==> config.mk <==
export PLATFORM = ihp-sg13g2
export DESIGN_NAME = bsg_wormhole_network_test_node_master
export DESIGN_NICKNAME = d
export VERILOG_FILES = /design/src/rtl/bsg_wormhole_network_test_node_master.sv
export SDC_FILE = /design/constraint.sdc
export NUM_CORES = 1
export LEC_CHECK = 0
export ABC_AREA = 1
export BUFFER_PORTS_ARGS = -buffer_cell sg13g2_buf_2
export CAP_MARGIN = 10
export CORE_ASPECT_RATIO = 0.75
export CORE_MARGIN = 22
export CORE_UTILIZATION = 55
export DETAILED_ROUTE_END_ITERATION = 10
export PLACE_DENSITY = 0.82
export SLEW_MARGIN = 15
export SYNTH_ARGS = -nofsm -noshare
export SYNTH_HDL_FRONTEND = slang
export SYNTH_SLANG_ARGS = --single-unit
export TNS_END_PERCENT = 30
==> constraint.sdc <==
create_clock -name clk_i -period 2.5 [get_ports clk_i]
set_input_delay 0.5 -clock clk_i [delete_from_list [all_inputs] [get_ports clk_i]]
set_output_delay 0.5 -clock clk_i [all_outputs]
set_load 0.1 [all_outputs]
==> src/rtl/bsg_wormhole_network_test_node_master.sv <==
// Traffic master for the loopback test: sends numbered packets and checks the flits that come back.
// Latency: first flit is valid the cycle after en_i; done_o rises the cycle after the final flit returns.
// Backpressure: outgoing data is held while ready_and_rev is low; incoming flits are always accepted.
module bsg_wormhole_network_test_node_master #(
  parameter int flit_width_p        = 32,
  parameter int dims_p              = 2,
  parameter int cord_markers_pos_p [dims_p:0] = '{5, 4, 0},
  parameter int len_width_p         = 4,
  parameter int num_packets_width_p = 16,
  localparam int cord_width_lp      = cord_markers_pos_p[dims_p],
  localparam int link_width_lp      = flit_width_p + 2
) (
  input  logic                           clk_i,
  input  logic                           reset_i,
  input  logic                           en_i,
  input  logic [cord_width_lp-1:0]       my_cord_i,
  input  logic [cord_width_lp-1:0]       dest_cord_i,
  input  logic [len_width_p-1:0]         len_i,
  input  logic [num_packets_width_p-1:0] num_packets_i,
  input  logic [link_width_lp-1:0]       link_i,
  output logic [link_width_lp-1:0]       link_o,
  output logic [num_packets_width_p-1:0] sent_count_o,
  output logic [num_packets_width_p-1:0] recv_count_o,
  output logic                           error_o,
  output logic                           done_o
);

  localparam int dw_lp = flit_width_p - cord_width_lp - len_width_p;

  typedef enum logic [1:0] {IDLE, SEND, WAIT, DONE} state_e;

  state_e                         state_r, state_n;
  logic [len_width_p-1:0]         len_r;
  logic [num_packets_width_p-1:0] num_r;
  logic [num_packets_width_p-1:0] tx_seq_r, rx_seq_r;
  logic [len_width_p-1:0]         tx_idx_r, rx_idx_r;
  logic [num_packets_width_p-1:0] sent_r, recv_r, recv_next;
  logic                           error_r;

  // Link fields are packed {v, data, ready_and_rev}, v in the MSB.
  logic                    in_v, in_ready, out_v;
  logic [flit_width_p-1:0] in_data, out_data, rx_expect;
  logic [dw_lp-1:0]        tx_payload, rx_payload;

  assign in_v     = link_i[link_width_lp-1];
  assign in_data  = link_i[link_width_lp-2:1];
  assign in_ready = link_i[0];

  // Payload is the low bits of {seq, idx}; a pure function of registers so it is stall-stable.
  assign tx_payload = dw_lp'({tx_seq_r, tx_idx_r});
  assign rx_payload = dw_lp'({rx_seq_r, rx_idx_r});
  assign out_data   = {tx_payload, len_r, dest_cord_i};
  assign rx_expect  = {rx_payload, len_r, my_cord_i};
  assign link_o     = {out_v, out_data, 1'b1};

  logic tx_fire, tx_last, rx_active, rx_take, rx_pkt_end;

  assign tx_fire    = out_v & in_ready;
  assign tx_last    = (tx_idx_r == len_r);
  // Flits are only expected while running and before every packet has come back.
  assign rx_active  = ((state_r == SEND) || (state_r == WAIT)) && (recv_r != num_r);
  assign rx_take    = in_v & rx_active;
  assign rx_pkt_end = rx_take & (rx_idx_r == len_r);
  assign recv_next  = recv_r + num_packets_width_p'(rx_pkt_end);

  // State register.
  always_ff @(posedge clk_i) begin
    if (!reset_i) state_r <= IDLE;
    else          state_r <= state_n;
  end

  // Next-state and per-state outputs; WAIT looks at recv_next so done_o follows the last flit by one cycle.
  always_comb begin
    state_n = state_r;
    out_v   = 1'b0;
    done_o  = 1'b0;
    case (state_r)
      IDLE: begin
        if (en_i) state_n = (num_packets_i == '0) ? DONE : SEND;
      end
      SEND: begin
        out_v = 1'b1;
        if (tx_fire && tx_last && ((sent_r + num_packets_width_p'(1)) == num_r)) state_n = WAIT;
      end
      WAIT: begin
        if (recv_next == num_r) state_n = DONE;
      end
      DONE: begin
        done_o = 1'b1;
      end
      default: state_n = IDLE;
    endcase
  end

  // Run parameters, TX/RX counters and the sticky error flag; TX and RX advance independently.
  always_ff @(posedge clk_i) begin
    if (!reset_i) begin
      len_r    <= '0;
      num_r    <= '0;
      tx_seq_r <= '0;
      tx_idx_r <= '0;
      rx_seq_r <= '0;
      rx_idx_r <= '0;
      sent_r   <= '0;
      recv_r   <= '0;
      error_r  <= 1'b0;
    end else begin
      if (state_r == IDLE && en_i) begin
        len_r    <= len_i;
        num_r    <= num_packets_i;
        tx_seq_r <= '0;
        tx_idx_r <= '0;
        rx_seq_r <= '0;
        rx_idx_r <= '0;
        sent_r   <= '0;
        recv_r   <= '0;
      end else begin
        if (tx_fire) begin
          if (tx_last) begin
            tx_idx_r <= '0;
            tx_seq_r <= tx_seq_r + num_packets_width_p'(1);
            sent_r   <= sent_r + num_packets_width_p'(1);
          end else begin
            tx_idx_r <= tx_idx_r + len_width_p'(1);
          end
        end
        // A bad flit still advances the counters so the stream stays aligned.
        if (rx_take) begin
          if (rx_pkt_end) begin
            rx_idx_r <= '0;
            rx_seq_r <= rx_seq_r + num_packets_width_p'(1);
            recv_r   <= recv_next;
          end else begin
            rx_idx_r <= rx_idx_r + len_width_p'(1);
          end
        end
      end
      if (in_v && (!rx_active || (in_data != rx_expect))) error_r <= 1'b1;
    end
  end

  assign sent_count_o = sent_r;
  assign recv_count_o = recv_r;
  assign error_o      = error_r;

endmodule

==> flow_summary.ini, run 1 <==
[outcome]
status = finished with violations
failed_checks = fanout limit

[detailed_routing]
dr_wl_metal4_um = 582
avgViaCountPerCell = 5.005
ant_nets = 0
dr_wl_metal3_um = 9570
vias = 5135
drt_wl_total_um = 21270
drtIter0Drc = 264
wl_per_cell_um = 20.73
drt-metal2-wl_um = 11090
drt_pre_antenna_iters = 4
drc = 0

[yosys]
ys_ff_latch = 95
syn_inst = 699
synth_area_sq_mm = 0.01009
seq_area_frac_synth = 0.4613
synth_top_cell_by_area = dfrbpq_1
postSynth.topFlopCell = dfrbpq_1
yosys.area.top_type_share = 0.4613
ys_top_cells_by_area = dfrbpq_1 (46%), xnor2_1 (6.8%), nor2_1 (5.8%)
avgSynthCellArea_sq_um = 14.43
ys_warn_count = 1
synth_cell_types = 30
synth_common_cells = dfrbpq_1 (95), inv_1 (95), nor2_1 (80)

[flow_run]
drv_cap = 0

[clocking]
htree_levels = 4
tritoncts = built
cts_root_buffer = buf_8
cts_hold_buffers = 0
numCtsBuffers = 17
cts_buffer_depth = 2
cts_num_sinks = 95
clk_pin_slew_ps = 30
clk_latency_ps = 300

[floorplanning]
die_w_um = 200.4
start_util = 0.5704
die_y_um = 161.3
row_count = 30
coreArea_sq_mm = 0.01769
die-area_sq_mm = 0.03232
io-pin-count = 135
taps = 0

[sta]
setup_viol = 0
period_share = 0.9478
rsz0062_at_grt = true
final.setup.tns_ps = 0
tightest_slew_ps = 239.7
relSlewSlack = 0.9044
slew_violations = 0
whs_ps = 309.9
hold_violations = 0
fin_worst_skew_ps = 8.214
fin_crit_ps = 2369
max_freq_ghz = 0.4220
fanout_violations = 1
setup_ws_ps = 130.5

[grt]
overflow = 0
grt_pass1_vias = 5022
grt_max_degree = 17
grt_pass1_wl_um = 30820
grt_usage = 0.08396
antenna_found_initial = 0

[critical_path]
crit_arrival_ps = 2530
worstSetupEndpointType = flip-flop
worst-setup-path-type = flip-flop to flip-flop
startpoint_type = flip-flop
cp_top_family = simple AND/OR/NAND/NOR gates
slowest_delay_ps = 220
cp_num_buf_inv = 15
path_common_cell = buf_1
crit_required_ps = 2660
worst_path_max_delay_cell = dfrbpq_1
worstPathMaxFanout = 3

[placed_design]
place_ws_ps = -55.23
dp_hpwl_um = 16560
gp_congestion = 0.5562
portBuffers = 120

[power]
p_total_w = 0.004871
leakage_nw = 355.6
power_density_mw_per_mm2 = 363.0
ir_drop_uv = 7573

[layout]
area_growth_pct = 32.98
fin_nets = 1081
drive_above_1_share = 0.2368
fillCellCount = 779
diodes = 0

[min_path]
hold_class = flip-flop to flip-flop
==> per-stage QoR <==
step | utilization | std cells | area, sq um
2_1_floorplan | - | 796 | 10840
3_3_place_gp | 0.6737 | 926 | 11920
3_5_place_dp | 0.6737 | 926 | 11920
4_1_cts | 0.7222 | 957 | 12780
5_1_grt | 0.7585 | 1026 | 13420
6_report | 0.7585 | 1026 | 13420
==> worst paths after layout <==
check	cells after the start	end	slack [ps]	from
worst max-delay path	29	rx_seq_r[8]$_SDFFE_PP0P_	130	state_r[0]$_SDFFE_PN0P_
worst min-delay path	2	error_o$_SDFFE_PN0P_	310	error_o$_SDFFE_PN0P_
worst max register to register	29	rx_seq_r[8]$_SDFFE_PP0P_	130	state_r[0]$_SDFFE_PN0P_
worst min register to register	2	error_o$_SDFFE_PN0P_	310	error_o$_SDFFE_PN0P_
==> flip-flops by register name, indices dropped and copies added (netlist names) <==
signal        cells
error_o           1
len_r             4
num_r            16
recv_count_o     16
rx_idx_r          4
rx_seq_r         16
sent_count_o     16
state_r           2
tx_idx_r          4
tx_seq_r         16
==> cell type report <==
class	count	area, sq um	share of cell area
sequential	95	4701	0.3504
inverter	110	642.3	0.04787
multi-input combinational	462	4589	0.3420
clock buffer	30	843.7	0.06288
timing repair buffer	229	1918	0.1429
clock inverter	1	5.443	0.0004057
tie	99	718.5	0.05355
==> timing repair <==
item,4_1_cts,5_1_grt
gates resized for setup,1,37
setup buffers,0,69
cloned,0,0
endpoints found under the setup margin,2,11
pin swaps,0,27
==> placed cells by master, fill, tap and decap left out, types with 2 or more instances in the layout <==
cell	count
inv_2	18
nand2_1	65
a22oi_1	3
buf_16	16
nor2b_1	7
buf_8	2
nor2_2	13
nor3_1	56
tiehi	96
o21ai_1	44
nor4_1	7
nor2_1	78
nand4_1	12
nor2b_2	5
nand2b_1	8
buf_2	128
a21oi_1	30
nor4_2	2
and2_1	3
tielo	3
dfrbpq_1	69
nand3_1	16
xnor2_1	47
nand2_2	21
dfrbpq_2	26
inv_4	2
inv_1	91
nor3_2	8
xor2_1	33
buf_1	112
==> cell families after synthesis <==
kind of cell           synth area share
AO/OA/AOI/OAI                   0.07336
other                          0.001439
AND/OR/NAND/NOR                  0.2572
buffers and inverters           0.09171
XOR/XNOR                         0.1151
flip-flops                       0.4613
==> metal layers <==
| layer | vias to the layer above | share of wire | track usage |
|---|---|---|---|
| Metal1 | 2830 | - | - |
| Metal2 | 2193 | 0.52 | 0.2013 |
| Metal3 | 108 | 0.45 | 0.1405 |
| Metal4 | 4 | 0.027 | 0.0002757 |
| Metal5 | - | 0.0016 | 0 |
==> where the power goes <==
part / switching [W] / internal [W]
combinational: 0.000647 / 0.000394
sequential: 0.0000912 / 0.00225
clock: 0.000472 / 0.00102
==> worst register-to-register path, delay by kind of cell, from the launching register on <==
kind / cells / stage delay [ps]
buf+inv: 15 / 960
simple gates: 14 / 1030
flops: 1 / 220
Note: power is estimated with default switching activity, not from simulation.
==> run 2, diff against run 1 <==
--- a/config.mk
+++ b/config.mk
@@ -6,13 +6,13 @@
 export NUM_CORES = 1
 export LEC_CHECK = 0
 export ABC_AREA = 1
-export BUFFER_PORTS_ARGS = -buffer_cell sg13g2_buf_2
 export CAP_MARGIN = 10
 export CORE_ASPECT_RATIO = 0.75
 export CORE_MARGIN = 22
-export CORE_UTILIZATION = 55
+export CORE_UTILIZATION = 50
 export DETAILED_ROUTE_END_ITERATION = 10
-export PLACE_DENSITY = 0.82
+export DONT_BUFFER_PORTS = 1
+export PLACE_DENSITY = 0.67
 export SLEW_MARGIN = 15
 export SYNTH_ARGS = -nofsm -noshare
 export SYNTH_HDL_FRONTEND = slang
==> run 2 against run 1 <==
Die area rose by 7.5%. Sequential power barely moved. Flip-flop and latch count did not move. The run still ends with fanout limit unresolved. Power rose by 0.25%.
==> flow_summary.ini, run 2 (synthesis results as in run 1) <==
[outcome]
status = finished with violations
failed_checks = fanout limit

[detailed_routing]
wl_per_cell_um = 22.56
drc = 0
drt_wl_total_um = 21660
ant_nets = 0
vias = 5009
drtIter0Drc = 194
avgViaCountPerCell = 5.218
drt_pre_antenna_iters = 4

[floorplanning]
taps = 0
start_util = 0.5096
row_count = 32
io-pin-count = 135
coreArea_sq_mm = 0.01980
die_y_um = 167.0
die-area_sq_mm = 0.03475
die_w_um = 208.0

[power]
leakage_nw = 498.3
ir_drop_uv = 27650
switchingPower_w = 0.001229
comb_power_share = 0.210
power_density_mw_per_mm2 = 382.3
pwr-share-seq = 0.481
p_total_w = 0.004883
p_int_w = 0.003653
p_clk_frac = 0.309
swShare = 0.2517

[layout]
area_growth_pct = 26.58
register_area_sq_mm = 0.004705
fillCellCount = 1051
final_common_cell = buf_1
diodes = 0
multi_input_area_sq_mm = 0.004627
layout_common_cells = buf_1 (168), tiehi (96), inv_1 (90), nor2_1 (74), dfrbpq_1 (67)
fin_nets = 1014
drive_above_1_share = 0.1427

[critical_path]
crit_required_ps = 2670
worstPathMaxFanout = 4
startpoint_type = flip-flop
critPathCapture = rx_seq_r[2]$_SDFFE_PP0P_
worst-setup-path-type = flip-flop to flip-flop
crit_path_start = rx_idx_r[0]$_SDFFE_PP0P_
crit_arrival_ps = 2560
regToRegEndpoint = rx_seq_r[2]$_SDFFE_PP0P_
reg2reg_slack_ps = 110
rr_startpoint = rx_idx_r[0]$_SDFFE_PP0P_
worstSetupEndpointType = flip-flop
worstRegToRegCells = 27

[placed_design]
portBuffers = 0
place_ws_ps = -56.40
gp_congestion = 0.5175
dp_hpwl_um = 16920

[clocking]
cts_root_buffer = buf_8
cts_num_sinks = 95
cts_hold_buffers = 0
clk_pin_slew_ps = 30
cts_buffer_depth = 2
htree_levels = 4
tritoncts = built
clk_latency_ps = 300
numCtsBuffers = 17

[sta]
setup_ws_ps = 111.4
fin_worst_skew_ps = 14.40
whs_ps = 287.7
hold_violations = 0
fanout_violations = 1
setup_viol = 0
relSlewSlack = 0.7859
rsz0062_at_grt = true
period_share = 0.9554
fin_crit_ps = 2389
tightest_slew_ps = 536.7
slew_violations = 0
max_freq_ghz = 0.4187

[grt]
overflow = 0
grt_pass1_vias = 4793
grt_usage = 0.07935
antenna_found_initial = 0
grt_pass1_wl_um = 31400
grt_max_degree = 23

[min_path]
hold_class = primary input to flip-flop

[flow_run]
drv_cap = 0
[run 2: cell count changes in the layout (fill, tap and decap cells not counted), sizes merged]
| cell | change |
|---|---|
| buf | -66 |
[run 2: final cells by class]
class / count / area share
Sequential cell: 95 / 0.3684
Multi-Input combinational cell: 462 / 0.3623
Timing Repair Buffer: 162 / 0.09589
Clock buffer: 31 / 0.06663
Tie cell: 99 / 0.05626
Inverter: 110 / 0.05015
Clock inverter: 1 / 0.0004262
[run 2: worst min-delay path by stage]
stage	cells after the start	slack, ps	end	startpoint
2_1_floorplan	2	290	rx_seq_r[15]$_SDFFE_PP0P_	rx_seq_r[15]$_SDFFE_PP0P_
3_3_place_gp	2	310	sent_count_o[5]$_SDFFE_PP0P_	sent_count_o[5]$_SDFFE_PP0P_
3_5_place_dp	2	310	sent_count_o[5]$_SDFFE_PP0P_	sent_count_o[5]$_SDFFE_PP0P_
4_1_cts	2	280	len_r[2]$_SDFFE_PN0P_	len_i[2]
5_1_grt	2	270	num_r[7]$_SDFFE_PN0P_	num_packets_i[7]
6_report	2	290	num_r[12]$_SDFFE_PN0P_	reset_i
[run 2: through the flow]
| step | util | cell area, sq um | TNS [ps] | std cells |
|---|---|---|---|---|
| floorplan | - | 10840 | -13.26 | 796 |
| global placement | 0.5628 | 11140 | -25.13 | 849 |
| detailed placement | 0.5628 | 11140 | -103.7 | 849 |
| CTS | 0.6068 | 12010 | -59.34 | 883 |
| global route | 0.6451 | 12770 | -393.4 | 960 |
| finish | 0.6451 | 12770 | 0 | 960 |
[run 2: what timing repair did]
action,4_1_cts,5_1_grt
endpoints found under the hold margin,0,0
resized for setup,0,51
endpoints found under the setup margin,3,11
pin swaps,1,34
setup buffers,2,77
[run 2: critical path, stage by stage, from the launching register on]
cell	delay (ps)
dfrbpq_2	210
xor2_1	120
nor4_2	160
buf_2	120
nand3_1	160
inv_2	80
nand2_2	50
inv_2	40
nand2_2	60
nor2_2	100
buf_1	90
buf_1	70
buf_1	70
buf_1	70
buf_1	60
buf_1	60
buf_1	60
buf_1	70
buf_1	70
buf_1	60
buf_1	60
buf_1	60
buf_1	60
buf_1	60
buf_1	70
buf_1	70
buf_1	60
nor3_1	30
[run 2: power groups by stage]
stage	clock [W]	sequential (W)	combinational [W]
2_1_floorplan	0	0.00244	0.000609
3_3_place_gp	0	0.00236	0.000851
3_5_place_dp	0	0.00236	0.000864
4_1_cts	0.00153	0.00234	0.000877
5_1_grt	0.00159	0.00236	0.00112
6_report	0.00151	0.00235	0.00102
[run 2: per-layer routing]
| layer | up-vias | GRT usage | part of all wire | wire length, um |
|---|---|---|---|---|
| Metal1 | 2706 | - | - | - |
| Metal2 | 2199 | 0.1901 | 0.53 | 11550 |
| Metal3 | 102 | 0.1325 | 0.44 | 9569 |
| Metal4 | 2 | 0.0003784 | 0.025 | 532 |
| Metal5 | - | 0 | 0.00032 | 7 |
==> run 3, diff against run 2 <==
--- a/config.mk
+++ b/config.mk
@@ -5,11 +5,11 @@
 export SDC_FILE = /design/constraint.sdc
 export NUM_CORES = 1
 export LEC_CHECK = 0
-export ABC_AREA = 1
 export CAP_MARGIN = 10
 export CORE_ASPECT_RATIO = 0.75
 export CORE_MARGIN = 22
 export CORE_UTILIZATION = 50
+export CTS_CLUSTER_DIAMETER = 40
 export DETAILED_ROUTE_END_ITERATION = 10
 export DONT_BUFFER_PORTS = 1
 export PLACE_DENSITY = 0.67
==> run 3 against run 2 <==
The run still ends with fanout limit unresolved. Fmax is 14% higher. Combinational power decreased by 69%. Routed wire length is 9.7% higher. Final area is 2.2% lower. Largest power group unchanged.
==> flow_summary.ini, run 3 <==
[grt]
grt_pass1_wl_um = 36060
overflow = 0
grt_max_degree = 25
grt_usage = 0.08767
grt_pass1_vias = 5081
antenna_found_initial = 0

[yosys]
postSynth.topFlopCell = dfrbpq_1
ys_warn_count = 1
yosys.area.top_type_share = 0.4248
synth.most_common_cell = dfrbpq_1
avgSynthCellArea_sq_um = 15.45
syn_inst = 709
seq_area_frac_synth = 0.4248
ys_ff_latch = 95
synth_area_sq_mm = 0.01096
ys_top_cells_by_area = dfrbpq_1 (42%), xnor2_1 (9.1%), xor2_1 (9.1%)
synth_top_cell_by_area = dfrbpq_1
synth_common_cells = dfrbpq_1 (95), nor2_1 (90), xnor2_1 (69), xor2_1 (69), nand2_1 (61)
synth_cell_types = 32

[layout]
final_util = 0.5875
register_area_sq_mm = 0.004654
fillCellCount = 1133
fin_nets = 908
area_growth_pct = 13.99
diodes = 0
drive_above_1_share = 0.02738
multi_input_area_sq_mm = 0.005717
finalInstanceArea_sq_mm = 0.01249
final_common_cell = tiehi
layout_common_cells = tiehi (96), dfrbpq_1 (95), nor2_1 (90), buf_1 (76)

[placed_design]
place_area_sq_mm = 0.01173
dp_hpwl_um = 19790
place_ws_ps = 473.8
portBuffers = 0
gp_congestion = 0.5126

[power]
ir_drop_uv = 15260
p_clk_frac = 0.368
p_int_w = 0.003155
power_density_mw_per_mm2 = 309.9
comb_power_share = 0.082
leakage_nw = 604.3
switchingPower_w = 0.0007145
swShare = 0.1846
pwr-share-seq = 0.550

[detailed_routing]
drt_wl_total_um = 23770
avgViaCountPerCell = 5.895
drt_pre_antenna_iters = 4
ant_nets = 0
vias = 4952
drtIter0Drc = 226
wl_per_cell_um = 28.30
drc = 0

[critical_path]
worstPathMaxFanout = 7
worstSetupEndpointType = flip-flop
worst-setup-path-type = flip-flop to flip-flop
worst_path_max_delay_cell = or4_1
path_cells = xnor2_1 -> nand4_1 -> or4_1 -> buf_1 -> buf_1 -> a22oi_1 -> a221oi_1 -> nor4_2 -> nand4_1 -> a221oi_1
cp_num_buf_inv = 2
reg2reg_slack_ps = 410
startpoint_type = flip-flop
crit_arrival_ps = 2250
cp_top_family = simple AND/OR/NAND/NOR gates
slowest_delay_ps = 320
crit_required_ps = 2660

[clocking]
postCtsSetupBuffers = 0
ctsResizeCount = 0
clk_latency_ps = 300
clk_pin_slew_ps = 30
tritoncts = built
cts_buffer_depth = 2
htree_levels = 4
cts_num_sinks = 95
cts_root_buffer = buf_8
cts_hold_buffers = 0
numCtsBuffers = 17

[floorplanning]
io-pin-count = 135
coreArea_sq_mm = 0.02126
die_y_um = 172.2
taps = 0
row_count = 33
start_util = 0.5154
die-area_sq_mm = 0.03701
die_w_um = 214.9

[outcome]
failed_checks = fanout limit
status = finished with violations

[sta]
fanout_violations = 1
tightest_slew_ps = 562.5
relSlewSlack = 0.7757
rsz0062_at_grt = false
period_share = 0.8371
max_freq_ghz = 0.4778
setup_viol = 0
fin_crit_ps = 2093
hold_violations = 0
setup_ws_ps = 407.3
fin_worst_skew_ps = 7.791
slew_violations = 0
final.setup.tns_ps = 0

[flow_run]
drv_cap = 0

[min_path]
hold_class = primary input to flip-flop
==> run 3: changes by cell type in the layout (fill, tap and decap cells not counted), sizes merged, moves of 29 or more <==
cell and delta:
buf -100, inv -93, nand3 +29, nor3 -52, o21ai -35, xor2 +36
==> run 3: power groups by stage <==
stage / Sequential (W) / Clock (W) / Combinational, W
3_3_place_gp: 0.00215 / 0 / 0.000303
3_5_place_dp: 0.00215 / 0 / 0.000311
6_report: 0.00213 / 0.00142 / 0.000316
2_1_floorplan: 0.00216 / 0 / 0.000249
5_1_grt: 0.00213 / 0.00150 / 0.000347
4_1_cts: 0.00213 / 0.00145 / 0.000312
==> run 3: metal layers <==
| layer | wire, um | GRT usage | vias to the layer above |
|---|---|---|---|
| Metal5 | 43 | 0 | - |
| Metal2 | 12370 | 0.2094 | 2236 |
| Metal1 | - | - | 2603 |
| Metal3 | 10900 | 0.1479 | 109 |
| Metal4 | 449 | 0.0006184 | 4 |
==> run 3: worst register-to-register path: stages, from the launching register on <==
cell      delay (ps)
dfrbpq_1         260
xnor2_1          240
nand4_1          260
or4_1            320
buf_1            150
buf_1            130
a22oi_1          100
a221oi_1          60
nor4_2           110
nand4_1          160
a221oi_1         170
==> run 3: final cells by class <==
type	instances	area share
flip-flops and latches	95	0.3727
clock buffers	17	0.06000
clock inverters	1	0.0004359
inverters	17	0.007410
repair buffers	76	0.04417
tie cells	99	0.05753
multi-input cells	535	0.4578
==> run 3: through the flow <==
| stage | power (W) | hold WS (ps) | cells |
|---|---|---|---|
| finish | 0.003870 | 305.4 | 840 |
| global route | 0.003981 | 275.7 | 840 |
| CTS | 0.003890 | 286.2 | 840 |
| detailed placement | 0.002459 | 332.3 | 822 |
| global placement | 0.002450 | 329.3 | 822 |
| floorplan | 0.002411 | 300.4 | 806 |
==> run 3: logic make-up (layout without fill, tap and decap cells) <==
| kind of cell | count (synthesis) | in the layout | share of synthesized area |
|---|---|---|---|
| AO/OA/AOI/OAI | 54 | 54 | 0.04801 |
| AND/OR/NAND/NOR | 335 | 335 | 0.2759 |
| XOR/XNOR | 138 | 138 | 0.1828 |
| multiplexers | 8 | 8 | 0.01507 |
| buffers and inverters | 77 | 111 | 0.05201 |
| flip-flops | 95 | 95 | 0.4248 |
| other | 2 | 99 | 0.001325 |
==> run 3: path summary, 6_finish.rpt <==
path	cells after the start	from	end
worst min register to register	2	rx_seq_r[15]$_SDFFE_PP0P_	rx_seq_r[15]$_SDFFE_PP0P_
worst min-delay path	2	reset_i	state_r[0]$_SDFFE_PN0P_
worst max register to register	10	num_r[9]$_SDFFE_PN0P_	state_r[0]$_SDFFE_PN0P_
worst max-delay path	10	num_r[9]$_SDFFE_PN0P_	state_r[0]$_SDFFE_PN0P_
